## src/rtl/atm_keypad_entry.sv

```systemverilog
// Keypad front end for the ATM controller: builds language, account, PIN,
// operation, destination and amount fields from key presses and presents them.
module atm_keypad_entry #(
    parameter int TIMEOUT_CYCLES = 1000
) (
    input  logic        clk,
    input  logic        rst,
    input  logic        key_valid,
    input  logic [3:0]  key_code,
    input  logic        atm_ready,
    output logic        LC,
    output logic [1:0]  lang,
    output logic [11:0] Account_Number,
    output logic [11:0] PIN,
    output logic [11:0] Destination_Account,
    output logic [11:0] Deposit_Amount,
    output logic [11:0] WithDraw_Amount,
    output logic [11:0] Transfer_Amount,
    output logic [2:0]  Operation,
    output logic        txn_valid,
    output logic [2:0]  entry_state,
    output logic        err,
    output logic        timeout
);
    localparam int IW = $clog2(TIMEOUT_CYCLES);

    typedef enum logic [2:0] {
        LANG    = 3'd0,
        ACCT    = 3'd1,
        PINE    = 3'd2,
        OP      = 3'd3,
        DST     = 3'd4,
        AMT     = 3'd5,
        PRESENT = 3'd6
    } state_t;

    state_t        state, state_nxt;
    logic [2:0]    cnt, cnt_nxt;
    logic [11:0]   acc, acc_nxt;
    logic [3:0]    op_pend, op_pend_nxt;
    logic          op_have, op_have_nxt;
    logic [IW-1:0] idle, idle_nxt;

    logic          lc_nxt;
    logic [1:0]    lang_nxt;
    logic [11:0]   acct_nxt, pin_nxt, dst_nxt, dep_nxt, wd_nxt, tr_nxt;
    logic [2:0]    op_nxt;
    logic          txn_nxt, err_nxt, tmo_nxt;

    logic          is_digit, is_clear, is_enter, is_cancel;
    logic          handshake, counting, expired, abort;
    logic [13:0]   acc_prod;
    logic [11:0]   field_cur, field_nxt;

    assign is_digit    = key_valid && (key_code <= 4'd9);
    assign is_clear    = key_valid && (key_code == 4'hA);
    assign is_enter    = key_valid && (key_code == 4'hB);
    assign is_cancel   = key_valid && (key_code == 4'hC);
    assign handshake   = (state == PRESENT) && txn_valid && atm_ready;
    assign counting    = (state == ACCT) || (state == PINE) || (state == OP) ||
                         (state == DST) || (state == AMT);
    assign expired     = counting && !key_valid && (idle == IW'(TIMEOUT_CYCLES - 1));
    assign acc_prod    = {2'b00, acc} * 14'd10 + {10'd0, key_code};
    assign entry_state = state;

    // State register plus every registered output and datapath register.
    always_ff @(posedge clk) begin
        if (rst) begin
            state               <= LANG;
            cnt                 <= 3'd0;
            acc                 <= 12'd0;
            op_pend             <= 4'd0;
            op_have             <= 1'b0;
            idle                <= '0;
            LC                  <= 1'b0;
            lang                <= 2'd0;
            Account_Number      <= 12'd0;
            PIN                 <= 12'd0;
            Destination_Account <= 12'd0;
            Deposit_Amount      <= 12'd0;
            WithDraw_Amount     <= 12'd0;
            Transfer_Amount     <= 12'd0;
            Operation           <= 3'd0;
            txn_valid           <= 1'b0;
            err                 <= 1'b0;
            timeout             <= 1'b0;
        end else begin
            state               <= state_nxt;
            cnt                 <= cnt_nxt;
            acc                 <= acc_nxt;
            op_pend             <= op_pend_nxt;
            op_have             <= op_have_nxt;
            idle                <= idle_nxt;
            LC                  <= lc_nxt;
            lang                <= lang_nxt;
            Account_Number      <= acct_nxt;
            PIN                 <= pin_nxt;
            Destination_Account <= dst_nxt;
            Deposit_Amount      <= dep_nxt;
            WithDraw_Amount     <= wd_nxt;
            Transfer_Amount     <= tr_nxt;
            Operation           <= op_nxt;
            txn_valid           <= txn_nxt;
            err                 <= err_nxt;
            timeout             <= tmo_nxt;
        end
    end

    // Handshake beats CANCEL, CANCEL beats timeout, and any key beats timeout.
    always_comb begin
        state_nxt = state;
        abort     = 1'b0;
        tmo_nxt   = 1'b0;
        err_nxt   = 1'b0;
        if (handshake) begin
            if (Operation == 3'd4) begin
                state_nxt = LANG;
                abort     = 1'b1;
            end else begin
                state_nxt = OP;
            end
        end else if (is_cancel) begin
            state_nxt = LANG;
            abort     = 1'b1;
        end else if (expired) begin
            state_nxt = LANG;
            abort     = 1'b1;
            tmo_nxt   = 1'b1;
        end else begin
            case (state)
                LANG: begin
                    if (is_digit && (key_code == 4'd1 || key_code == 4'd2)) state_nxt = ACCT;
                end
                ACCT, PINE, DST: begin
                    if (is_digit && cnt == 3'd3) err_nxt = 1'b1;
                    if (is_enter) begin
                        if (cnt != 3'd3)        err_nxt   = 1'b1;
                        else if (state == ACCT) state_nxt = PINE;
                        else if (state == PINE) state_nxt = OP;
                        else                    state_nxt = AMT;
                    end
                end
                OP: begin
                    if (is_enter) begin
                        if (!op_have || op_pend > 4'd4) begin
                            err_nxt = 1'b1;
                        end else begin
                            case (op_pend[2:0])
                                3'd0, 3'd1: state_nxt = AMT;
                                3'd3:       state_nxt = DST;
                                default:    state_nxt = PRESENT;
                            endcase
                        end
                    end
                end
                AMT: begin
                    if (is_digit && (cnt == 3'd4 || acc_prod > 14'd4095)) err_nxt = 1'b1;
                    if (is_enter) begin
                        if (acc == 12'd0) err_nxt   = 1'b1;
                        else              state_nxt = PRESENT;
                    end
                end
                default: ;
            endcase
        end
    end

    always_comb begin
        case (state)
            ACCT:    field_cur = Account_Number;
            PINE:    field_cur = PIN;
            DST:     field_cur = Destination_Account;
            default: field_cur = 12'd0;
        endcase
    end

    // Datapath and output next values; abort and state changes scrub entry context.
    always_comb begin
        cnt_nxt     = cnt;
        acc_nxt     = acc;
        op_pend_nxt = op_pend;
        op_have_nxt = op_have;
        lc_nxt      = LC;
        lang_nxt    = lang;
        acct_nxt    = Account_Number;
        pin_nxt     = PIN;
        dst_nxt     = Destination_Account;
        dep_nxt     = Deposit_Amount;
        wd_nxt      = WithDraw_Amount;
        tr_nxt      = Transfer_Amount;
        op_nxt      = Operation;
        field_nxt   = field_cur;
        if (abort) begin
            lc_nxt   = 1'b0;
            lang_nxt = 2'd0;
            acct_nxt = 12'd0;
            pin_nxt  = 12'd0;
            dst_nxt  = 12'd0;
            dep_nxt  = 12'd0;
            wd_nxt   = 12'd0;
            tr_nxt   = 12'd0;
            op_nxt   = 3'd0;
        end else if (handshake) begin
            dst_nxt = 12'd0;
            dep_nxt = 12'd0;
            wd_nxt  = 12'd0;
            tr_nxt  = 12'd0;
            op_nxt  = 3'd0;
        end else begin
            case (state)
                LANG: begin
                    if (state_nxt == ACCT) begin
                        lang_nxt = key_code[1:0];
                        lc_nxt   = 1'b1;
                    end
                end
                ACCT, PINE, DST: begin
                    if (is_clear || (is_enter && cnt != 3'd3)) begin
                        field_nxt = 12'd0;
                        cnt_nxt   = 3'd0;
                    end else if (is_digit && cnt != 3'd3) begin
                        field_nxt = {field_cur[7:0], key_code};
                        cnt_nxt   = cnt + 3'd1;
                    end
                    case (state)
                        ACCT:    acct_nxt = field_nxt;
                        PINE:    pin_nxt  = field_nxt;
                        default: dst_nxt  = field_nxt;
                    endcase
                end
                OP: begin
                    if (is_clear) begin
                        op_pend_nxt = 4'd0;
                        op_have_nxt = 1'b0;
                    end else if (is_digit) begin
                        op_pend_nxt = key_code;
                        op_have_nxt = 1'b1;
                    end else if (state_nxt != OP) begin
                        op_nxt = op_pend[2:0];
                    end
                end
                AMT: begin
                    if (is_clear) begin
                        acc_nxt = 12'd0;
                        cnt_nxt = 3'd0;
                    end else if (is_digit && !err_nxt) begin
                        acc_nxt = acc_prod[11:0];
                        cnt_nxt = cnt + 3'd1;
                    end else if (state_nxt == PRESENT) begin
                        dep_nxt = (Operation == 3'd0) ? acc : 12'd0;
                        wd_nxt  = (Operation == 3'd1) ? acc : 12'd0;
                        tr_nxt  = (Operation == 3'd3) ? acc : 12'd0;
                    end
                end
                default: ;
            endcase
        end
        if (abort || state_nxt != state) begin
            cnt_nxt     = 3'd0;
            acc_nxt     = 12'd0;
            op_pend_nxt = 4'd0;
            op_have_nxt = 1'b0;
        end
        txn_nxt = (state_nxt == PRESENT);
        if (key_valid || state_nxt != state || !counting) idle_nxt = '0;
        else                                               idle_nxt = idle + IW'(1);
    end
endmodule

```

## config.mk

```make
export PLATFORM = ihp-sg13g2
export DESIGN_NAME = atm_keypad_entry
export DESIGN_NICKNAME = d
export VERILOG_FILES = /design/src/rtl/atm_keypad_entry.sv
export SDC_FILE = /design/constraint.sdc
export NUM_CORES = 1
export LEC_CHECK = 0
export BUFFER_PORTS_ARGS = -buffer_cell sg13g2_buf_2
export CORE_ASPECT_RATIO = 1.25
export CORE_MARGIN = 20
export CORE_UTILIZATION = 55
export DETAILED_ROUTE_END_ITERATION = 6
export GPL_ROUTABILITY_DRIVEN = 0
export PLACE_DENSITY = 0.8
export SYNTH_ARGS = -nofsm -noshare
export SYNTH_HDL_FRONTEND = slang
export SYNTH_SLANG_ARGS = --single-unit
```

## constraint.sdc

```tcl
create_clock -name clk -period 5.95 [get_ports clk]
set_input_delay 0.8925 -clock clk [delete_from_list [all_inputs] [get_ports clk]]
set_output_delay 0.8925 -clock clk [all_outputs]
set_load 0.05 [all_outputs]
```

## ihp-sg13g2_excerpts/config.mk

```make
# Excerpt of ihp-sg13g2/config.mk
# A value set with ?= is a default, which the design's own settings replace.
export DONT_USE_CELLS += \
sg13g2_lgcp_1 \
sg13g2_sighold \
sg13g2_slgcp_1 \
sg13g2_dfrbp_2
export MIN_ROUTING_LAYER    ?= Metal2
export MAX_ROUTING_LAYER    ?= Metal5
```

## ihp-sg13g2_excerpts/tech.lef

```lef
# Excerpt of ihp-sg13g2/lef/sg13g2_tech.lef
LAYER Metal1
  TYPE ROUTING ;
  DIRECTION HORIZONTAL ;
  PITCH 0.42 ;
  WIDTH 0.16 ;
END Metal1
LAYER Metal2
  TYPE ROUTING ;
  DIRECTION VERTICAL ;
  PITCH 0.48 ;
  WIDTH 0.20 ;
END Metal2
LAYER Metal3
  TYPE ROUTING ;
  DIRECTION HORIZONTAL ;
  PITCH 0.42 ;
  WIDTH 0.20 ;
END Metal3
LAYER Metal4
  TYPE ROUTING ;
  DIRECTION VERTICAL ;
  PITCH 0.48 ;
  WIDTH 0.20 ;
END Metal4
LAYER Metal5
  TYPE ROUTING ;
  DIRECTION HORIZONTAL ;
  PITCH 0.42 ;
  WIDTH 0.20 ;
END Metal5
# Excerpt of ihp-sg13g2/lef/sg13g2_stdcell.lef
SITE CoreSite
  CLASS CORE ;
  SIZE 0.48 BY 3.78 ;
END CoreSite
```

## ihp-sg13g2_excerpts/setRC.tcl

```tcl
# Excerpt of ihp-sg13g2/setRC.tcl
# kohm/um and pF/um, for estimates until the routed wires are extracted.
set_layer_rc -layer Metal2 -resistance 2.53519E-03 -capacitance 1.69121E-04
set_layer_rc -layer Metal3 -resistance 1.54329E-03 -capacitance 1.82832E-04
set_layer_rc -layer Metal4 -resistance 6.31424E-04 -capacitance 1.66454E-04
set_layer_rc -layer Metal5 -resistance 6.84051E-04 -capacitance 8.57431E-05
set_wire_rc -signal -resistance 2.07259E-03 -capacitance 1.73072E-04
set_wire_rc -clock -resistance 2.48603E-03 -capacitance 1.44812E-04
```

## ihp-sg13g2_excerpts/cells.lib

```liberty
/* An excerpt, not the whole library; the values are those that the flow read. It holds, for a
   selection of cell families, the type with the most instances after synthesis. It also covers part
   of the worst setup path after layout. Delay tables are given for some arcs of that path, cut to
   the rows and columns near its slews and loads. Further tables are examples, with their first few
   index points only. Other cells, attributes and tables are omitted. */
/* ihp-sg13g2/lib/sg13g2_stdcell_typ_1p20V_25C.lib */
library (sg13g2_stdcell_typ_1p20V_25C) {
  delay_model : table_lookup;
  capacitive_load_unit (1,pf);
  leakage_power_unit : "1pW";
  time_unit : "1ns";
  voltage_unit : "1V";
  nom_temperature : 25;
  nom_voltage : 1.2;
  operating_conditions (sg13g2_stdcell_typ_1p20V_25C) {
    process : 1;
    temperature : 25;
    voltage : 1.2;
  }
  lu_table_template (TIMING_DELAY_7x7ds1) {
    variable_1 : input_net_transition;
    variable_2 : total_output_net_capacitance;
  }
  power_lut_template (passive_POWER_7x1ds1) {
    variable_1 : input_transition_time;
  }
  cell (sg13g2_a21oi_1) {
    area : 9.072;
    cell_leakage_power : 114.477;
    pin (Y) {
      direction : "output";
      function : "!((A1*A2)+B1)";
      max_capacitance : 0.3;
      timing () {
        related_pin : "A2";
        timing_sense : negative_unate;
        timing_type : combinational;
        cell_rise (TIMING_DELAY_7x7ds1) {
          index_1 ("0.0186, 0.0966, 0.174");
          index_2 ("0.001, 0.0234, 0.039");
          values ( \
            "0.0549455, 0.186451, 0.276798", \
            "0.0831245, 0.219637, 0.310125", \
            "0.100136, 0.247476, 0.338835" \
          );
        }
      }
    }
    pin (A1) {
      direction : "input";
      capacitance : 0.00301392;
    }
    pin (A2) {
      direction : "input";
      capacitance : 0.00304949;
    }
    pin (B1) {
      direction : "input";
      capacitance : 0.00287829;
    }
  }
  cell (sg13g2_buf_1) {
    area : 7.2576;
    pin (X) {
      direction : "output";
      function : "A";
      max_capacitance : 0.3;
      timing () {
        related_pin : "A";
        timing_sense : positive_unate;
        timing_type : combinational;
        cell_rise (TIMING_DELAY_7x7ds1) {
          index_1 ("0.0966, 0.174");
          index_2 ("0.001, 0.0234, 0.039");
          values ( \
            "0.0829743, 0.149228, 0.192875", \
            "0.103788, 0.170779, 0.214343" \
          );
        }
      }
    }
    pin (A) {
      direction : "input";
      capacitance : 0.00226339;
    }
  }
  cell (sg13g2_dfrbpq_1) {
    area : 48.9888;
    cell_leakage_power : 510.516;
    pin (Q) {
      direction : "output";
      function : "IQ";
      max_capacitance : 0.3;
      timing () {
        related_pin : "CLK";
        timing_sense : non_unate;
        timing_type : rising_edge;
        cell_rise (TIMING_DELAY_7x7ds1) {
          index_1 ("0.0186, 0.0966");
          index_2 ("0.001, 0.0234, 0.039");
          values ( \
            "0.156312, 0.221556, 0.264872", \
            "0.193883, 0.259702, 0.303134" \
          );
        }
      }
    }
    pin (CLK) {
      direction : "input";
      capacitance : 0.00276968;
      internal_power () {
        rise_power (passive_POWER_7x1ds1) {
          index_1 ("0.0186, 0.0966, 0.174");
          values ( \
            "0.0110468, 0.0106605, 0.0106869" \
          );
        }
      }
    }
    pin (D) {
      direction : "input";
      capacitance : 0.00141962;
    }
    pin (RESET_B) {
      direction : "input";
      capacitance : 0.00508666;
    }
    ff (IQ,IQN) {
      clear : "RESET_B'";
      clocked_on : "CLK";
      next_state : "D";
    }
  }
  cell (sg13g2_mux2_2) {
    area : 19.9584;
    pin (X) {
      direction : "output";
      function : "(!S*A0)+(S*A1)";
      max_capacitance : 0.6;
      timing () {
        related_pin : "A0";
        timing_sense : positive_unate;
        timing_type : combinational;
        cell_fall (TIMING_DELAY_7x7ds1) {
          index_1 ("0.0186, 0.0966, 0.174");
          index_2 ("0.001, 0.0468, 0.078");
          values ( \
            "0.117344, 0.205617, 0.244768", \
            "0.150593, 0.239095, 0.278648", \
            "0.178231, 0.268842, 0.30834" \
          );
        }
      }
    }
    pin (A0) {
      direction : "input";
      capacitance : 0.00277208;
    }
    pin (A1) {
      direction : "input";
      capacitance : 0.00287527;
    }
    pin (S) {
      direction : "input";
      capacitance : 0.00504218;
    }
  }
  cell (sg13g2_nand2_1) {
    area : 7.2576;
    cell_leakage_power : 81.2456;
    pin (Y) {
      direction : "output";
      function : "!(A*B)";
      max_capacitance : 0.3;
    }
    pin (A) {
      direction : "input";
      capacitance : 0.00288593;
    }
    pin (B) {
      direction : "input";
      capacitance : 0.00297812;
    }
  }
  cell (sg13g2_nand3_1) {
    area : 9.072;
    pin (Y) {
      direction : "output";
      function : "!(A*B*C)";
      max_capacitance : 0.3;
      timing () {
        related_pin : "C";
        timing_sense : negative_unate;
        timing_type : combinational;
        cell_rise (TIMING_DELAY_7x7ds1) {
          index_1 ("0.0966, 0.174");
          index_2 ("0.001, 0.0234");
          values ( \
            "0.0617536, 0.139592", \
            "0.0792797, 0.175198" \
          );
        }
      }
    }
    pin (A) {
      direction : "input";
      capacitance : 0.00287977;
    }
    pin (B) {
      direction : "input";
      capacitance : 0.00300949;
    }
    pin (C) {
      direction : "input";
      capacitance : 0.00297917;
    }
  }
  cell (sg13g2_nor2_1) {
    area : 7.2576;
    cell_leakage_power : 82.9235;
    pin (Y) {
      direction : "output";
      function : "!(A+B)";
      max_capacitance : 0.3;
    }
    pin (A) {
      direction : "input";
      capacitance : 0.00304068;
    }
    pin (B) {
      direction : "input";
      capacitance : 0.00291906;
    }
  }
  cell (sg13g2_nor4_2) {
    area : 21.7728;
    pin (Y) {
      direction : "output";
      function : "!(A+B+C+D)";
      max_capacitance : 0.6;
      timing () {
        related_pin : "D";
        timing_sense : negative_unate;
        timing_type : combinational;
        cell_rise (TIMING_DELAY_7x7ds1) {
          index_1 ("0.0966, 0.174, 0.3294");
          index_2 ("0.001, 0.0468");
          values ( \
            "0.0865372, 0.365531", \
            "0.10441, 0.392836", \
            "0.129409, 0.45039" \
          );
        }
      }
    }
    pin (A) {
      direction : "input";
      capacitance : 0.00575888;
    }
    pin (B) {
      direction : "input";
      capacitance : 0.00571716;
    }
    pin (C) {
      direction : "input";
      capacitance : 0.00567206;
    }
    pin (D) {
      direction : "input";
      capacitance : 0.00553397;
    }
  }
  cell (sg13g2_xnor2_1) {
    area : 14.5152;
    pin (Y) {
      direction : "output";
      function : "!(A^B)";
      max_capacitance : 0.3;
      timing () {
        related_pin : "A";
        timing_sense : non_unate;
        timing_type : combinational;
        cell_rise (TIMING_DELAY_7x7ds1) {
          index_1 ("0.0186, 0.0966, 0.174, 0.3294");
          index_2 ("0.001, 0.0234");
          values ( \
            "0.0543961, 0.186415", \
            "0.0819378, 0.218583", \
            "0.0990472, 0.246367", \
            "0.12188, 0.295512" \
          );
        }
      }
    }
    pin (A) {
      direction : "input";
      capacitance : 0.00562179;
    }
    pin (B) {
      direction : "input";
      capacitance : 0.00508831;
    }
  }
}
```

# The excerpt's cells in the synthesized netlist
[synth_cells_by_type]
columns = ["cell_type", "count", "area_um2"]
rows = [
  ["nor2_1", 139, 1008.8],
  ["a21oi_1", 117, 1061.4],
  ["dfrbpq_1", 114, 5584.7],
  ["nand2_1", 105, 762.0],
  ["buf_1", 75, 544.3],
  ["nand3_1", 52, 471.7],
  ["xnor2_1", 23, 333.8],
  ["nor4_2", 2, 43.5],
  ["mux2_2", 1, 20.0],
  ["other types (26)", 318, 3508.1],
  ["total", 946, 13338.6],
]

# Cell delays on the worst setup path of the routed design
# With extracted wires. A load is pins plus wire; the timer also models wire resistance, so a delay can differ from the table's value at that load.
[layout_launch]
kind = "reg2reg"
launch_clk_at_ns = 0.3511
[layout_arcs]
columns = ["cell_type", "pins", "edges", "wire_delay_in_ns", "in_slew_ns", "fanout", "output_load_pF", "arc_delay_ns"]
rows = [
  ["dfrbpq_1", "CLK->Q", "rise->rise", 0.0000, 0.0218, 4, 0.0348, 0.2539],
  ["buf_1", "A->X", "rise->rise", 0.0003, 0.1463, 7, 0.0333, 0.1904],
  ["buf_1", "A->X", "rise->rise", 0.0006, 0.1418, 8, 0.0367, 0.1987],
  ["buf_1", "A->X", "rise->rise", 0.0002, 0.1554, 7, 0.0283, 0.1790],
  ["a21o_1", "A1->X", "rise->rise", 0.0003, 0.1217, 2, 0.0081, 0.1473],
  ["nand4_1", "D->Y", "rise->fall", 0.0001, 0.0480, 2, 0.0084, 0.1516],
  ["nand3_1", "C->Y", "fall->rise", 0.0001, 0.1351, 3, 0.0157, 0.1275],
  ["xnor2_1", "A->Y", "rise->rise", 0.0001, 0.0989, 3, 0.0192, 0.1936],
  ["nand4_1", "C->Y", "rise->fall", 0.0003, 0.1888, 3, 0.0155, 0.2497],
  ["nor4_2", "D->Y", "fall->rise", 0.0001, 0.2062, 4, 0.0174, 0.2151],
  ["nand4_1", "D->Y", "rise->fall", 0.0001, 0.2146, 1, 0.0062, 0.1777],
  ["mux2_2", "A0->X", "fall->fall", 0.0001, 0.1130, 2, 0.0165, 0.1864],
  ["a21oi_2", "A1->Y", "fall->rise", 0.0003, 0.0562, 5, 0.0212, 0.1157],
  ["buf_1", "A->X", "rise->rise", 0.0004, 0.1267, 7, 0.0374, 0.1962],
  ["buf_1", "A->X", "rise->rise", 0.0010, 0.1578, 8, 0.0307, 0.1864],
  ["nand3b_1", "B->Y", "rise->fall", 0.0003, 0.1312, 1, 0.0043, 0.1110],
  ["a21oi_1", "A2->Y", "fall->rise", 0.0000, 0.0730, 1, 0.0036, 0.0902],
]
[layout_path_end]
t_arrival_ns = 3.3260
required_time_ns = 6.1768
slack_ns = 2.8508

==> out/qor.txt <==
Starting density of the core = 56.5%
Via count of the first global-routing pass = 6989
PD cells = 136 mW/mm2
Root Buffer = buf_8
Synth warn = 1
Detailed-route wire length = 28900 um
Leading cell types in the layout, fill and taps excluded = nor2_1, a21oi_1, dfrbpq_1, tiehi, nand2_1
Crit. End Element = register
Y dimension of the die = 214 um
Count of cells resized by post-cts repair = 0
Via count normalized by instance count = 6.02
Final Cycle Share = 52.1%
Area of the placeable core = 0.0236 mm2
H-tree lvl count = 5
Min-Delay Startpoint = WithDraw_Amount[6]$_SDFFE_PP0P_
Most area-hungry cell type in the Yosys netlist = dfrbpq_1
Share of cells above drive strength 1 = 12.0%
Total GRT Usage = 10.3%
Detailed-routing iteration count for the pre-antenna-repair pass = 7
Number of DRC violations after detailed-routing iteration 0 = 515
Clock tree from TritonCTS = built
Routed len/inst = 24.0 um
Routed Antenna Nets = 0
Maximum frequency from static timing analysis = 323 MHz
Most common library cell in the layout ignoring fill and taps = nor2_1
Worst max-slew margin expressed relative to the limit = 83.5%
Worst-case clock buffer depth = 3
Number of core rows = 45
Number of instances in the synthesized netlist = 946
Capture point of the worst reg-to-reg path = acc[9]$_SDFFE_PP0P_
Clock insertion delay at the later pin of the skew report = 0.37 ns
Number of clock sinks = 114
N_diodes = 0
Path depth of the worst reg2reg path = 16
Die area = 0.0384 mm2
Count of hold buffers inserted by post-cts repair = 0
DRC = 0
Final critical delay including setup and external delays = 3.10 ns
Final slew viol count = 0
Max-fanout violation count = 1
Hold-critical path depth = 2
Seq cells post-synth = 114
Cell count after placement = 1142
Syn Std Cell Area = 0.0133 mm2
Number of hold violations in the final report = 0
Worst min-delay path category = register to register
CP Data Arrival Time = 3.33 ns
Floorplan die width = 179 um
Initial antenna violation count = 0
Required time of the critical path = 6.18 ns
Clock-pin slew on the worst setup and hold paths = 0.02 ns
Sequential-to-total area share from yosys stat = 41.9%
Nature of the critical path startpoint = register
Tapcell Cnt = 0
Synth cell types = 35
Tightest Pin Transition = 0.415 ns
Post-route clock skew = 0.0153 ns
Nets = 1201
Largest net degree at the start of global routing = 17
Number of max-cap violations = 0
Setup Viol. Count Final = 0
Total CTS buffers = 49
Leakage power summed over all cells = 549 nW
Global-route wire length before repair = 45800 um
Failing checks = max-fanout violations
RSZ-0062 raised after global routing = no
Type of the worst setup path = register to register
Port bufs = 91
Dominant cells by area after synthesis = dfrbpq_1, a21oi_1, nor2_1, nand2_1, buf_1
Boundary pin count = 92
Post-synthesis to final-layout area growth = 21.9%
Post-synth top area share = 41.9%
Capture endpoint of the worst hold path = WithDraw_Amount[6]$_SDFFE_PP0P_
Sum of overflow across all layers after global routing = 0
Number of vias after detailed routing = 7256
Setup TNS = 0 ns
Half-perimeter wire length of the detailed placement result = 21900 um
Mapped Avg Cell Area = 14.1 um2
Worst voltage drop across the vdd grid = 2.48 mV
Post CTS Setup Buffer Count = 0
Utilization after layout = 68.9%
R2R Path Start = acc[1]$_SDFFE_PP0P_
Outcome = finished, violations left
Count of placed standard cells in the final layout, fillers left out = 1205
Max Fanout on Critical Path = 8
Reg-to-reg setup timing slack = 2.85 ns
## sequential cells by signal, summed over array words and instances (netlist names)
register and cells:
Account_Number 12, Deposit_Amount 12, Destination_Account 12, LC 1, Operation 3, PIN 12, Transfer_Amount 12, WithDraw_Amount 12
acc 12, cnt 3, entry_state 3, err 1, idle 10, lang 2, op_have 1, op_pend 4
timeout 1, txn_valid 1
## cell families after synthesis
kind of cell	Yosys count	share of synthesized area, %
other	1	0.0544
flip-flops	114	41.9
AND/OR/NAND/NOR	443	28.1
multiplexers	15	2.05
buffers and inverters	119	7.98
XOR/XNOR	41	4.46
AO/OA/AOI/OAI	213	15.5
## cell type report
class	count	area, um2
Fill cell	1174	7330
Multi-Input combinational cell	712	6680
Sequential cell	114	5580
Clock buffer	49	1500
Timing Repair Buffer	179	1460
Tie cell	114	827
Inverter	23	127
Clock inverter	14	76.2
## Yosys cell counts
master    number
nor2_1       139
a21oi_1      117
dfrbpq_1     114
nand2_1      105
buf_1         75
o21ai_1       53
nand3_1       52
nand2b_1      32
a22oi_1       24
xnor2_1       23
inv_1         22
nor2b_1       21
xor2_1        18
and2_1        16
nor3_1        15
mux2_1        14
nand3b_1      13
nor4_1        13
nand4_1       11
a221oi_1      10
or2_1         10
a21o_1         8
and3_1         8
buf_4          8
buf_8          6
buf_2          5
or3_1          3
buf_16         2
nor4_2         2
or4_1          2
a21oi_2        1
and4_1         1
inv_2          1
mux2_2         1
tiehi          1
## worst max-delay path by stage
stage                                    from             endpoint  slack (ns)  cells past startpoint
after floorplan                   key_code[2]  cnt[0]$_SDFFE_PP0P_        3.19                     13
after global placement            key_code[2]  acc[4]$_SDFFE_PP0P_        2.79                     14
after detailed placement          key_code[2]  acc[7]$_SDFFE_PP0P_        2.70                     14
after CTS                 acc[1]$_SDFFE_PP0P_  acc[9]$_SDFFE_PP0P_        2.84                     16
after global routing      acc[1]$_SDFFE_PP0P_  acc[9]$_SDFFE_PP0P_        2.53                     16
final                     acc[1]$_SDFFE_PP0P_  acc[9]$_SDFFE_PP0P_        2.85                     16
## worst max-delay path, stage by stage (launching register included)
cell and delay (ns):
dfrbpq_1 0.25, buf_1 0.19, buf_1 0.20, buf_1 0.18, a21o_1 0.15, nand4_1 0.15
nand3_1 0.13, xnor2_1 0.19, nand4_1 0.25, nor4_2 0.22, nand4_1 0.18, mux2_2 0.19
a21oi_2 0.12, buf_1 0.20, buf_1 0.19, nand3b_1 0.11, a21oi_1 0.09
## layer usage
metal   global-route usage [%]  part of all wire (%)  routed length (um)  vias up
Metal5                       0                     0                   0        -
Metal4                   0.528                   7.5                2170        0
Metal3                    13.5                    38               10800      332
Metal2                    28.8                    55               15900     3233
Metal1                       -                     -                   -     3691
## power by group
group / internal, W / switching [W]
registers: 0.00104 / 0.000000797
clock network: 0.000802 / 0.000319
logic: 0.0000121 / 0.0000367
total: 0.00186 / 0.000357
## stage by stage
stage	total power, W	hold slack (ns)	cell area, um2	setup slack [ns]
2_1_floorplan	0.00109	0.267	14200	3.19
3_3_place_gp	0.00110	0.283	14700	2.79
3_5_place_dp	0.00110	0.286	14700	2.70
4_1_cts	0.00222	0.294	16300	2.84
5_1_grt	0.00227	0.310	16300	2.53
6_report	0.00221	0.293	16300	2.85
No activity file was read; power rests on OpenSTA's default activity.
